--- src/rtl/alu_writeback_pkg.sv ---
// Shared constants for the ALU datapath: ALU op codes, branch condition
// codes and the bit positions of the architectural flags.
package alu_writeback_pkg;

    // ALU operation encodings used by the producer side of the result interface
    typedef enum logic [3:0] {
        ALU_ADD = 4'd0,
        ALU_SUB = 4'd1,
        ALU_AND = 4'd2,
        ALU_OR  = 4'd3,
        ALU_XOR = 4'd4,
        ALU_SHL = 4'd5,
        ALU_SHR = 4'd6,
        ALU_CMP = 4'd7
    } alu_op_e;

    // Branch condition codes evaluated against the committed flags
    typedef enum logic [3:0] {
        COND_AL = 4'd0,
        COND_EQ = 4'd1,
        COND_NE = 4'd2,
        COND_CS = 4'd3,
        COND_CC = 4'd4,
        COND_MI = 4'd5,
        COND_PL = 4'd6,
        COND_VS = 4'd7,
        COND_VC = 4'd8,
        COND_PE = 4'd9,
        COND_PO = 4'd10,
        COND_GT = 4'd11,
        COND_GE = 4'd12,
        COND_LT = 4'd13,
        COND_LE = 4'd14,
        COND_NV = 4'd15
    } cond_e;

    // Flag vector layout {P,V,C,N,Z}, bit 0 = Z
    localparam int FLAGS_W = 5;
    localparam int FLAG_Z  = 0;
    localparam int FLAG_N  = 1;
    localparam int FLAG_C  = 2;
    localparam int FLAG_V  = 3;
    localparam int FLAG_P  = 4;

endpackage

--- src/rtl/alu_writeback_wb_fifo.sv ---
// Small synchronous FIFO holding {dst, result} pairs between the ALU and the
// register-file write port. The head entry is read straight from registered
// storage so the write port outputs never glitch while waiting for ready.
module wb_fifo #(
    parameter int WIDTH = 11,
    parameter int DEPTH = 2
) (
    input  logic             clk,
    input  logic             rst_n,
    input  logic             i_push,
    input  logic [WIDTH-1:0] i_data,
    input  logic             i_pop,
    output logic [WIDTH-1:0] o_data,
    output logic             o_full,
    output logic             o_empty
);

    localparam int PTR_W = (DEPTH > 1) ? $clog2(DEPTH) : 1;
    localparam int CNT_W = PTR_W + 1;

    logic [WIDTH-1:0] r_mem [DEPTH];
    logic [PTR_W-1:0] r_wrPtr;
    logic [PTR_W-1:0] r_rdPtr;
    logic [CNT_W-1:0] r_count;
    logic             w_pushOk;
    logic             w_popOk;

    assign o_full   = (r_count == CNT_W'(DEPTH));
    assign o_empty  = (r_count == '0);
    assign w_pushOk = i_push && !o_full;
    assign w_popOk  = i_pop && !o_empty;
    assign o_data   = r_mem[r_rdPtr];

    // Storage write; entries are cleared on reset so an empty FIFO presents zeros
    always_ff @(posedge clk or negedge rst_n) begin
        if (!rst_n) begin
            for (int i = 0; i < DEPTH; i++) begin
                r_mem[i] <= '0;
            end
        end else if (w_pushOk) begin
            r_mem[r_wrPtr] <= i_data;
        end
    end

    // Pointers wrap naturally because DEPTH is a power of two
    always_ff @(posedge clk or negedge rst_n) begin
        if (!rst_n) begin
            r_wrPtr <= '0;
            r_rdPtr <= '0;
        end else begin
            if (w_pushOk) begin
                r_wrPtr <= r_wrPtr + PTR_W'(1);
            end
            if (w_popOk) begin
                r_rdPtr <= r_rdPtr + PTR_W'(1);
            end
        end
    end

    // Occupancy count; a simultaneous push and pop leaves it unchanged
    always_ff @(posedge clk or negedge rst_n) begin
        if (!rst_n) begin
            r_count <= '0;
        end else begin
            case ({w_pushOk, w_popOk})
                2'b10:   r_count <= r_count + CNT_W'(1);
                2'b01:   r_count <= r_count - CNT_W'(1);
                default: r_count <= r_count;
            endcase
        end
    end

endmodule

--- src/rtl/alu_writeback.sv ---
// Writeback stage: accepts ALU results, commits flags, buffers register writes
// in wb_fifo and drains them over a valid/ready port, and evaluates branch
// conditions. Optional macro ALU_WB_FLAG_BYPASS_EN forwards the incoming
// flags into the condition evaluation during an accepting flags update.
module alu_writeback
    import alu_writeback_pkg::*;
#(
    parameter int DATA_W = 8,
    parameter int ADDR_W = 3,
    parameter int DEPTH  = 2
) (
    input  logic              clk,
    input  logic              rst_n,
    input  logic              in_valid,
    output logic              in_ready,
    input  logic [DATA_W-1:0] in_result,
    input  logic [ADDR_W-1:0] in_dst,
    input  logic              in_wb_en,
    input  logic              in_flags_we,
    input  logic              in_zero,
    input  logic              in_negative,
    input  logic              in_carry,
    input  logic              in_overflow,
    input  logic              in_parity,
    output logic              wr_valid,
    input  logic              wr_ready,
    output logic [ADDR_W-1:0] wr_addr,
    output logic [DATA_W-1:0] wr_data,
    output logic [4:0]        flags,
    input  logic [3:0]        cond,
    output logic              cond_true
);

    localparam int ENTRY_W = DATA_W + ADDR_W;

    logic               w_accept;
    logic               w_push;
    logic               w_pop;
    logic               w_full;
    logic               w_empty;
    logic [ENTRY_W-1:0] w_head;
    logic [FLAGS_W-1:0] w_inFlags;
    logic [FLAGS_W-1:0] w_evalFlags;
    logic               w_condTrue;
    logic               w_nEqV;
    logic [FLAGS_W-1:0] r_flags;

    assign in_ready = !w_full;
    assign w_accept = in_valid && in_ready;
    assign w_push   = w_accept && in_wb_en;
    assign wr_valid = !w_empty;
    assign w_pop    = wr_valid && wr_ready;
    assign wr_addr  = w_head[ENTRY_W-1:DATA_W];
    assign wr_data  = w_head[DATA_W-1:0];
    assign flags    = r_flags;

    wb_fifo #(
        .WIDTH (ENTRY_W),
        .DEPTH (DEPTH)
    ) u_fifo (
        .clk     (clk),
        .rst_n   (rst_n),
        .i_push  (w_push),
        .i_data  ({in_dst, in_result}),
        .i_pop   (w_pop),
        .o_data  (w_head),
        .o_full  (w_full),
        .o_empty (w_empty)
    );

    // Pack the incoming ALU flags into the architectural {P,V,C,N,Z} layout
    always_comb begin
        w_inFlags         = '0;
        w_inFlags[FLAG_Z] = in_zero;
        w_inFlags[FLAG_N] = in_negative;
        w_inFlags[FLAG_C] = in_carry;
        w_inFlags[FLAG_V] = in_overflow;
        w_inFlags[FLAG_P] = in_parity;
    end

    // Architectural flags register, updated only on an accepted flags write
    always_ff @(posedge clk or negedge rst_n) begin
        if (!rst_n) begin
            r_flags <= '0;
        end else if (w_accept && in_flags_we) begin
            r_flags <= w_inFlags;
        end
    end

`ifdef ALU_WB_FLAG_BYPASS_EN
    assign w_evalFlags = (w_accept && in_flags_we) ? w_inFlags : r_flags;
`else
    assign w_evalFlags = r_flags;
`endif

    assign w_nEqV = w_evalFlags[FLAG_N] ^ w_evalFlags[FLAG_V];

    // Branch condition evaluation against the selected flag vector
    always_comb begin
        w_condTrue = 1'b0;
        case (cond)
            COND_AL: w_condTrue = 1'b1;
            COND_EQ: w_condTrue = w_evalFlags[FLAG_Z];
            COND_NE: w_condTrue = !w_evalFlags[FLAG_Z];
            COND_CS: w_condTrue = w_evalFlags[FLAG_C];
            COND_CC: w_condTrue = !w_evalFlags[FLAG_C];
            COND_MI: w_condTrue = w_evalFlags[FLAG_N];
            COND_PL: w_condTrue = !w_evalFlags[FLAG_N];
            COND_VS: w_condTrue = w_evalFlags[FLAG_V];
            COND_VC: w_condTrue = !w_evalFlags[FLAG_V];
            COND_PE: w_condTrue = w_evalFlags[FLAG_P];
            COND_PO: w_condTrue = !w_evalFlags[FLAG_P];
            COND_GT: w_condTrue = !w_evalFlags[FLAG_Z] && !w_nEqV;
            COND_GE: w_condTrue = !w_nEqV;
            COND_LT: w_condTrue = w_nEqV;
            COND_LE: w_condTrue = w_evalFlags[FLAG_Z] || w_nEqV;
            COND_NV: w_condTrue = 1'b0;
            default: w_condTrue = 1'b0;
        endcase
    end

    assign cond_true = w_condTrue;

endmodule

--- config.mk ---
export PLATFORM = ihp-sg13g2
export DESIGN_NAME = alu_writeback
export DESIGN_NICKNAME = d
export VERILOG_FILES = /design/src/rtl/alu_writeback_pkg.sv /design/src/rtl/alu_writeback_wb_fifo.sv /design/src/rtl/alu_writeback.sv
export SDC_FILE = /design/constraint.sdc
export NUM_CORES = 1
export LEC_CHECK = 0
export BUFFER_PORTS_ARGS = -buffer_cell sg13g2_buf_2
export CAP_MARGIN = 15
export CORE_ASPECT_RATIO = 1.4
export CORE_MARGIN = 24
export CORE_UTILIZATION = 30
export CTS_CLUSTER_SIZE = 5
export DETAILED_ROUTE_END_ITERATION = 12
export PLACE_DENSITY = 0.61
export SYNTH_ARGS = -nofsm -noshare
export SYNTH_HDL_FRONTEND = slang
export SYNTH_HIERARCHICAL = 1
export SYNTH_SLANG_ARGS = --single-unit
--- constraint.sdc ---
create_clock -name clk -period 1.87 [get_ports clk]
set_clock_uncertainty 0.15 [all_clocks]
set_input_delay 0.2805 -clock clk [delete_from_list [all_inputs] [get_ports clk]]
set_output_delay 0.2805 -clock clk [all_outputs]
set_load 0.005 [all_outputs]
==> results of run 1 <==
state kept, by name, summed over array words and instances, names as in the netlist:
| signal | count |
|---|---|
| u_fifo/r_count | 2 |
| u_fifo/r_rdPtr | 1 |
| flags | 5 |
| u_fifo/r_wrPtr | 1 |
| u_fifo/r_mem | 22 |
metrics by stage:
stage	cell area [µm²]	power, mW
floorplan	2840	1.93
global placement	3210	2.23
detailed placement	3210	2.24
CTS	3350	2.56
global route	3350	2.68
finish	3350	2.52
power by group through the flow:
| stage | Sequential (mW) | Clock [mW] | Combinational [mW] |
|---|---|---|---|
| global placement | 1.47 | 0 | 0.762 |
| CTS | 1.46 | 0.331 | 0.770 |
| finish | 1.46 | 0.322 | 0.743 |
| floorplan | 1.43 | 0 | 0.506 |
| detailed placement | 1.47 | 0 | 0.766 |
| global route | 1.49 | 0.358 | 0.836 |
final cells by class:
type	instances	area, µm²	share of cell area [%]
Inverter	4	27.2	0.813
Clock buffer	9	131	3.90
Sequential cell	31	1520	45.4
Clock inverter	1	5.44	0.163
Multi-Input combinational cell	88	1190	35.7
Timing Repair Buffer	54	472	14.1
layer usage:
metal / global-route usage [%] / share of wire (%) / vias to the layer above
Metal2: 8.48 / 53 / 491
Metal5: 0 / 0 / -
Metal4: 0 / 0.096 / 0
Metal1: - / - / 596
Metal3: 5.90 / 47 / 2
cells by family after synthesis:
| group | count (synthesis) | share of synthesized area (%) |
|---|---|---|
| AOI/OAI and AO/OA | 15 | 5.17 |
| buffers and inverters | 9 | 4.53 |
| and+or+nand+nor | 31 | 10.4 |
| muxes | 39 | 24.9 |
| xor gates and xnor gates | 3 | 1.53 |
| DFF | 31 | 53.4 |
cell usage after synthesis (2+ instances only):
library cell / number
nor2b_1: 6
nand3_1: 3
o21ai_1: 8
dfrbpq_1: 31
and2_1: 2
nor2_1: 5
xnor2_1: 2
or3_1: 2
nand2b_1: 3
inv_1: 3
buf_8: 4
mux2_1: 39
nand2_1: 5
a21oi_1: 5
a221oi_1: 2
nand2b_2: 2
worst register-to-register path, stage delays in order, from the launching register on:
cell	delay [ns]
dfrbpq_1	0.25
nand2b_2	0.16
inv_4	0.04
nor2b_1	0.07
and2_1	0.18
and3_2	0.26
buf_1	0.18
mux2_1	0.19
worst min path at each step:
stage                     depth (start not counted)               end  slack (ns)
after global routing                              2   u_fifo/r_mem[9]        0.09
after CTS                                         1  u_fifo/r_mem[15]         0.1
final                                             1  u_fifo/r_mem[15]        0.11
after floorplan                                   1    u_fifo/r_wrPtr        0.13
after global placement                            1    u_fifo/r_wrPtr        0.16
after detailed placement                          1    u_fifo/r_wrPtr        0.15
==> flow_metrics.env, run 1 <==
export IMPL_status="complete, no violations"
export IMPL_final_antenna_net_count=0
export IMPL_cts_setup_buffers=0
export IMPL_n_tap_cell=0
export IMPL_path_max_fanout=8
export IMPL_grt_pass1_wl_um=8040
export IMPL_p_clk_share_pct=12.8
export IMPL_firstDrtPassIters=4
export IMPL_cts_hold_buf=0
export IMPL_wl_metal4_um=5
export IMPL_synth_seq_area_share_pct=53.4
export IMPL_critical_path_arrival_ns=1.54
export IMPL_hpwl_um=4260
export IMPL_portBuffers=44
export IMPL_yosysWarnings=4
export IMPL_row_count=29
export IMPL_synthCells=128
export IMPL_pre_cts_slack_ns=0.270
export IMPL_die_x_um=130
export IMPL_route_metal3_wl_um=2430
export IMPL_place_inst=177
export IMPL_wl_per_cell_um=27.9
export IMPL_rsz0062_at_grt="false"
export IMPL_crit_path_start_kind="register"
export IMPL_synthToLayoutAreaGrowth_pct=17.8
export IMPL_setup_ws_ns=0.279
export IMPL_comb_power_share_pct=29.4
export IMPL_synth_area_leaders="dfrbpq_1 (53%), mux2_1 (25%), buf_8 (3.3%)"
export IMPL_clk_pin_slew_ns=0.04
export IMPL_holdWs_ns=0.109
export IMPL_grt_total_usage_pct=3.52
export IMPL_mappedNetlistArea_mm2=0.00284
export IMPL_worstHoldPathType="in2async"
export IMPL_cts_made_buffers=9
export IMPL_path_class="reg2reg"
export IMPL_h_tree_depth=3
export IMPL_final_common_cell="buf_2"
export IMPL_post_route_util_pct=37.2
export IMPL_metal2_length_um=2770
export IMPL_endpoint="u_fifo/r_mem[3]"
export IMPL_worstReg2RegEnd="u_fifo/r_mem[3]"
export IMPL_yosys_cell_types_count=22
export IMPL_power_frac_seq_pct=57.8
export IMPL_fillerInstances=582
export IMPL_p_sw_share_pct=21.5
export IMPL_mappedNetlistNets=154
export IMPL_final_cell_mix="buf_2 (44), mux2_1 (39), dfrbpq_1 (31), buf_1 (10), buf_4 (9)"
export IMPL_cp_startpoint="u_fifo/r_count[0]"
export IMPL_drcViolationCount=0
export IMPL_drive_gt1_share_pct=31.0
export IMPL_maxSlewViolCount=0
export IMPL_max_freq_ghz=0.628
export IMPL_gr_total_overflow=0
export IMPL_final_cells=187
export IMPL_crit_chain="nand2b_2 > inv_4 > nor2b_1 > and2_1 > and3_2 > buf_1 > mux2_1"
export IMPL_tightest_slew_ns=0.252
export IMPL_clk_latency_ns=0.21
export IMPL_rr_worst_depth=7
export IMPL_io_pins=45
export IMPL_routed_via_count=1089
export IMPL_nets=214
export IMPL_start_util_pct=31.6
export IMPL_synth_top_cell_area_share_pct=53.4
export IMPL_maxCapViolations=0
export IMPL_fin_crit_ns=1.59
export IMPL_ir_drop_mv=4.57
export IMPL_fp_dieH_um=163
export IMPL_grt_max_degree=9
export IMPL_viasPerCell=5.82
export IMPL_synth_flop_cell="dfrbpq_1"
export IMPL_end_kind="register"
export IMPL_grt_pass1_vias=1232
export IMPL_p_sw_mw=0.543
export IMPL_synth_ff_latch_count=31
export IMPL_reg2reg_from="u_fifo/r_count[0]"
export IMPL_cp_slowest_cell="and3_2"
export IMPL_rrSetupSlack_ns=0.28
export IMPL_clockRootBuffer="buf_4"
export IMPL_clock_sinks=31
export IMPL_gp_congestion=0.541
export IMPL_power_density_mw_per_mm2=754
export IMPL_cts_tree="done"
export IMPL_critPathBufInv=2
export IMPL_slew_headroom_pct=90.0
export IMPL_core_mm2=0.00900
export IMPL_fanout_violations=0
export IMPL_dieArea_mm2=0.0213
export IMPL_hold_viol=0
export IMPL_post_cts_resized=0
export IMPL_critical_path_top_delay_family="simple AND/OR/NAND/NOR gates"
export IMPL_antenna_found_initial=0
export IMPL_yosys_area_top_type="dfrbpq_1"
export IMPL_diodes=0
export IMPL_wirelength_um=5210
export IMPL_setup_violations_final=0
export IMPL_slowest_delay_ns=0.26
export IMPL_intPower_mw=1.98
export IMPL_path_depth=7
export IMPL_clk_path_buf_depth=2
export IMPL_setup_tns_ns=0
export IMPL_min_period_over_period_pct=85.1
export IMPL_syn_area_per_cell_um2=22.2
export IMPL_critPathRequiredTime_ns=1.82
export IMPL_power_leakage_nw=369
export IMPL_first_iter_violations=25
Note: power is estimated with default switching activity, not from simulation.
==> run 2, diff against run 1 <==
Settings changed: CORE_ASPECT_RATIO 1.4 to 0.7, RECOVER_POWER set to 50.
==> run 2 against run 1 <==
  * Register-to-register slack lost 0.06 ns
  * Final area shrank 0.60%
  * Non-clock buffer count is the same
  * Hold slack lost 0.00086 ns
  * Worst setup slack lost 0.055 ns
  * Clock power grew 2%
  * Routed wire length grew 0.98%
  * Die area is essentially flat
  * Largest cell class unchanged
  * Highest routed layer unchanged
==> flow_metrics.env, run 2 (synthesized netlist as in run 1, its figures left out) <==
export IMPL_maxSlewViolCount=0
export IMPL_largest_register_ff_count=22
export IMPL_clockRootBuffer="buf_4"
export IMPL_maxCapViolations=0
export IMPL_crit_chain="nand2b_1 > inv_1 > nor2b_1 > and2_1 > inv_1 > nor3_2 > buf_2 > mux2_1"
export IMPL_worstHoldPathType="in2reg"
export IMPL_n_tap_cell=0
export IMPL_rsz0062_at_grt="false"
export IMPL_max_freq_ghz=0.607
export IMPL_grt_total_usage_pct=3.51
export IMPL_clock_sinks=31
export IMPL_status="complete, no violations"
export IMPL_fillerInstances=555
export IMPL_grt_pass1_wl_um=8090
export IMPL_wl_per_cell_um=28.1
export IMPL_rr_worst_depth=8
export IMPL_critPathRequiredTime_ns=1.82
export IMPL_viasPerCell=5.74
export IMPL_die_x_um=164
export IMPL_hpwl_um=4220
export IMPL_hold_path_depth=2
export IMPL_power_density_mw_per_mm2=754
export IMPL_clk_latency_ns=0.21
export IMPL_post_cts_resized=0
export IMPL_routed_via_count=1074
export IMPL_fanout_violations=0
export IMPL_drive_gt1_share_pct=27.3
export IMPL_cp_common_cell="inv_1"
export IMPL_synthToLayoutAreaGrowth_pct=17.1
export IMPL_final_cell_mix="mux2_1 (39), buf_2 (39), dfrbpq_1 (31), buf_1 (15), buf_4 (9)"
export IMPL_slowest_delay_ns=0.24
export IMPL_setup_violations_final=0
export IMPL_slew_headroom_pct=90.9
export IMPL_path_class="reg2reg"
export IMPL_antenna_found_initial=0
export IMPL_gp_congestion=0.463
export IMPL_io_pins=45
export IMPL_fin_crit_ns=1.65
export IMPL_clk_pin_slew_ns=0.04
export IMPL_power_leakage_nw=359
export IMPL_clk_path_buf_depth=2
export IMPL_path_max_fanout=8
export IMPL_tightest_slew_ns=0.228
export IMPL_dieArea_mm2=0.0213
export IMPL_wirelength_um=5260
export IMPL_cts_hold_buf=0
export IMPL_cts_made_buffers=9
export IMPL_portBuffers=44
export IMPL_cts_setup_buffers=0
export IMPL_row_count=20
export IMPL_ir_drop_mv=3.66
export IMPL_gr_total_overflow=0
export IMPL_crit_path_start_kind="register"
export IMPL_regMostFlops="u_fifo/r_mem"
export IMPL_grt_pass1_vias=1207
export IMPL_hold_viol=0
export IMPL_end_kind="register"
export IMPL_diodes=0
export IMPL_setup_tns_ns=0
export IMPL_fp_dieH_um=129
export IMPL_h_tree_depth=3
export IMPL_grt_max_degree=9
export IMPL_firstDrtPassIters=4
export IMPL_critical_path_arrival_ns=1.59
export IMPL_first_iter_violations=49
export IMPL_cts_tree="done"
export IMPL_drcViolationCount=0
export IMPL_power_mw=2.51
export IMPL_nets=214
export IMPL_start_util_pct=32.4
export IMPL_min_period_over_period_pct=88.0
export IMPL_core_mm2=0.00878
export IMPL_final_antenna_net_count=0
export IMPL_cp_slowest_cell="dfrbpq_1"
run 2: cell count changes in the layout (fill, tap and decap cells not counted):
cell / change
buf_2: -5
inv_1: +1
inv_4: -1
nand2b_2: -1
buf_1: +5
nand2b_1: +1
run 2: layer usage:
| layer | wire length [µm] | share of wire, % | vias up | global-route usage [%] |
|---|---|---|---|---|
| Metal3 | 1980 | 38 | 14 | 5.21 |
| Metal5 | 0 | 0 | - | 0 |
| Metal2 | 3230 | 61 | 466 | 9.35 |
| Metal4 | 44 | 0.84 | 0 | 0 |
| Metal1 | - | - | 594 | - |
run 2: worst paths after layout:
check / from / end / slack, ns
max in group asynchronous: rst_n / flags[1] / 1.05
hold / removal: in_negative / flags[1] / 0.11
setup / recovery: u_fifo/r_count[0] / u_fifo/r_mem[13] / 0.22
hold reg to reg: u_fifo/r_wrPtr / u_fifo/r_wrPtr / 0.16
setup reg to reg: u_fifo/r_count[0] / u_fifo/r_mem[13] / 0.22
min in group asynchronous: rst_n / u_fifo/r_mem[21] / 0.23
run 2: metrics by stage:
stage / cells / utilization, % / hold WS, ns / worst slack, ns / cell area [µm²]
floorplan: 128 / - / 0.130 / 0.545 / 2840
global route: 187 / 37.9 / 0.0883 / 0.0746 / 3330
CTS: 187 / 38.2 / 0.0961 / 0.237 / 3350
global placement: 177 / 36.6 / 0.151 / 0.305 / 3220
finish: 187 / 37.9 / 0.108 / 0.224 / 3330
detailed placement: 177 / 36.6 / 0.150 / 0.237 / 3220
run 2: worst max-delay path, delay by kind of cell, from the launching register on:
family | cells | cell delay [ns]
buf+inv | 3 | 0.34
flops | 1 | 0.24
mux | 1 | 0.18
simple gates | 4 | 0.60
run 2: area by class of cell:
class | count | area, µm² | share of cell area (%)
Sequential cell | 31 | 1520 | 45.6
Multi-Input combinational cell | 88 | 1190 | 35.7
Timing Repair Buffer | 54 | 463 | 13.9
Clock buffer | 9 | 131 | 3.93
Inverter | 4 | 21.8 | 0.654
Clock inverter | 1 | 5.44 | 0.164
run 2: report_power, final:
part	internal (mW)	total [mW]	switching, mW
logic	0.468	0.721	0.253
registers	1.32	1.46	0.141
clock network	0.177	0.329	0.151
==> run 3, diff against run 2 <==
Settings changed: GPL_ROUTABILITY_DRIVEN set to 1.
Clock period 1.87 ns to 1.7 ns, I/O delays scaled along.
==> run 3 against run 2 <==
  * Register-to-register slack lost 0.07 ns
  * Critical path depth shrank 1
  * Sequential power grew 9.6%
  * Largest power group unchanged
  * Maximum frequency grew 6.8%
  * Routed wire length grew 0.23%
==> flow_metrics.env, run 3 (synthesized netlist as in run 1, its figures left out) <==
export IMPL_critPathBufInv=2
export IMPL_final_cells=188
export IMPL_fin_area_mm2=0.00335
export IMPL_crit_path_start_kind="register"
export IMPL_grt_total_usage_pct=3.41
export IMPL_tightest_slew_ns=0.227
export IMPL_power_density_mw_per_mm2=828
export IMPL_grt_pass1_wl_um=7870
export IMPL_gr_total_overflow=0
export IMPL_regMostFlops="u_fifo/r_mem"
export IMPL_rsz0062_at_grt="false"
export IMPL_final_antenna_net_count=0
export IMPL_clk_latency_ns=0.21
export IMPL_cts_tree="done"
export IMPL_diodes=0
export IMPL_path_max_fanout=8
export IMPL_place_inst=177
export IMPL_rrSetupSlack_ns=0.16
export IMPL_worstHoldPathType="in2reg"
export IMPL_fanout_violations=0
export IMPL_fp_dieH_um=129
export IMPL_clock_sinks=31
export IMPL_io_pins=45
export IMPL_routed_via_count=1064
export IMPL_critPathRequiredTime_ns=1.65
export IMPL_setup_violations_final=0
export IMPL_min_period_over_period_pct=90.7
export IMPL_row_count=20
export IMPL_clockRootBuffer="buf_4"
export IMPL_critical_path_arrival_ns=1.49
export IMPL_critical_path_top_delay_family="simple AND/OR/NAND/NOR gates"
export IMPL_max_freq_ghz=0.649
export IMPL_maxCapViolations=0
export IMPL_dieArea_mm2=0.0213
export IMPL_drcViolationCount=0
export IMPL_crit_chain="nand2b_2 > inv_4 > nor2b_1 > and2_1 > and3_2 > buf_2 > mux2_1"
export IMPL_power_mw=2.77
export IMPL_end_kind="register"
export IMPL_wl_per_cell_um=28.0
export IMPL_path_class="reg2reg"
export IMPL_antenna_found_initial=0
export IMPL_n_tap_cell=0
export IMPL_largest_register_ff_count=22
export IMPL_hold_viol=0
export IMPL_power_leakage_nw=354
export IMPL_grt_pass1_vias=1207
export IMPL_start_util_pct=32.4
export IMPL_slew_headroom_pct=90.9
export IMPL_clk_pin_slew_ns=0.04
export IMPL_portBuffers=44
export IMPL_fin_crit_ns=1.54
export IMPL_clk_path_buf_depth=2
export IMPL_wirelength_um=5270
export IMPL_cp_slowest_cell="dfrbpq_1"
export IMPL_viasPerCell=5.66
export IMPL_first_iter_violations=49
export IMPL_slowest_delay_ns=0.24
export IMPL_cts_made_buffers=9
export IMPL_status="complete, no violations"
export IMPL_post_cts_resized=0
export IMPL_core_mm2=0.00878
export IMPL_die_x_um=164
export IMPL_h_tree_depth=3
export IMPL_synthToLayoutAreaGrowth_pct=17.8
export IMPL_final_cell_mix="mux2_1 (39), buf_2 (39), dfrbpq_1 (31), buf_1 (16), buf_4 (9)"
export IMPL_ir_drop_mv=4.69
export IMPL_maxSlewViolCount=0
export IMPL_drive_gt1_share_pct=28.2
export IMPL_firstDrtPassIters=3
export IMPL_nets=215
export IMPL_grt_max_degree=9
export IMPL_dpl_cell_area_mm2=0.00322
export IMPL_hpwl_um=4230
export IMPL_gp_congestion=0.463
export IMPL_setup_tns_ns=0
export IMPL_holdWs_ns=0.0836
## run 3: changes by cell type in the layout (fill, tap and decap cells not counted)
| cell | change |
|---|---|
| nand2b_1 | -1 |
| inv_1 | -1 |
| buf_1 | +1 |
| nand2b_2 | +1 |
| inv_4 | +1 |
## run 3: cell type report
class / count / area [µm²]
sequential: 31 / 1520
inverter: 4 / 27.2
fill: 570 / 5440
timing repair buffer: 55 / 470
clock buffer: 9 / 131
multi-input combinational: 88 / 1190
clock inverter: 1 / 5.44
## run 3: path summary, 6_finish.rpt
path                              startpoint                 to  cells after the start
max                        u_fifo/r_count[0]    u_fifo/r_mem[1]                      7
min                              in_overflow           flags[3]                      2
max reg2reg                u_fifo/r_count[0]    u_fifo/r_mem[1]                      7
min reg2reg                   u_fifo/r_wrPtr     u_fifo/r_wrPtr                      1
max in group asynchronous              rst_n  u_fifo/r_count[0]                      3
min in group asynchronous              rst_n   u_fifo/r_mem[19]                      1
## run 3: worst reg2reg max path: cells and delay by family (launching register included)
family	cells	stage delay [ns]
mux	1	0.19
flops	1	0.24
simple gates	4	0.64
buf+inv	2	0.21
## run 3: stage by stage
step           setup slack, ns  util (%)
2_1_floorplan            0.375         -
3_3_place_gp             0.141      36.7
3_5_place_dp             0.108      36.7
4_1_cts                 0.0923      38.2
5_1_grt                 0.0457      38.1
6_report                 0.158      38.1
## run 3: power breakdown
| part | switching, mW | internal (mW) | total [mW] |
|---|---|---|---|
| clock | 0.164 | 0.195 | 0.359 |
| combinational | 0.286 | 0.520 | 0.805 |
| sequential | 0.152 | 1.45 | 1.60 |
## run 3: layer usage
metal   track usage [%]  routed length, µm
Metal2             9.00               3190
Metal3             5.11               2070
Metal5                0                  0
Metal4                0                  7
## run 3: repair_timing
item / 4_1_cts / 5_1_grt
setup endpoints to repair: 0 / 7
hold buffers: 0 / 0
setup buffers: 0 / 1
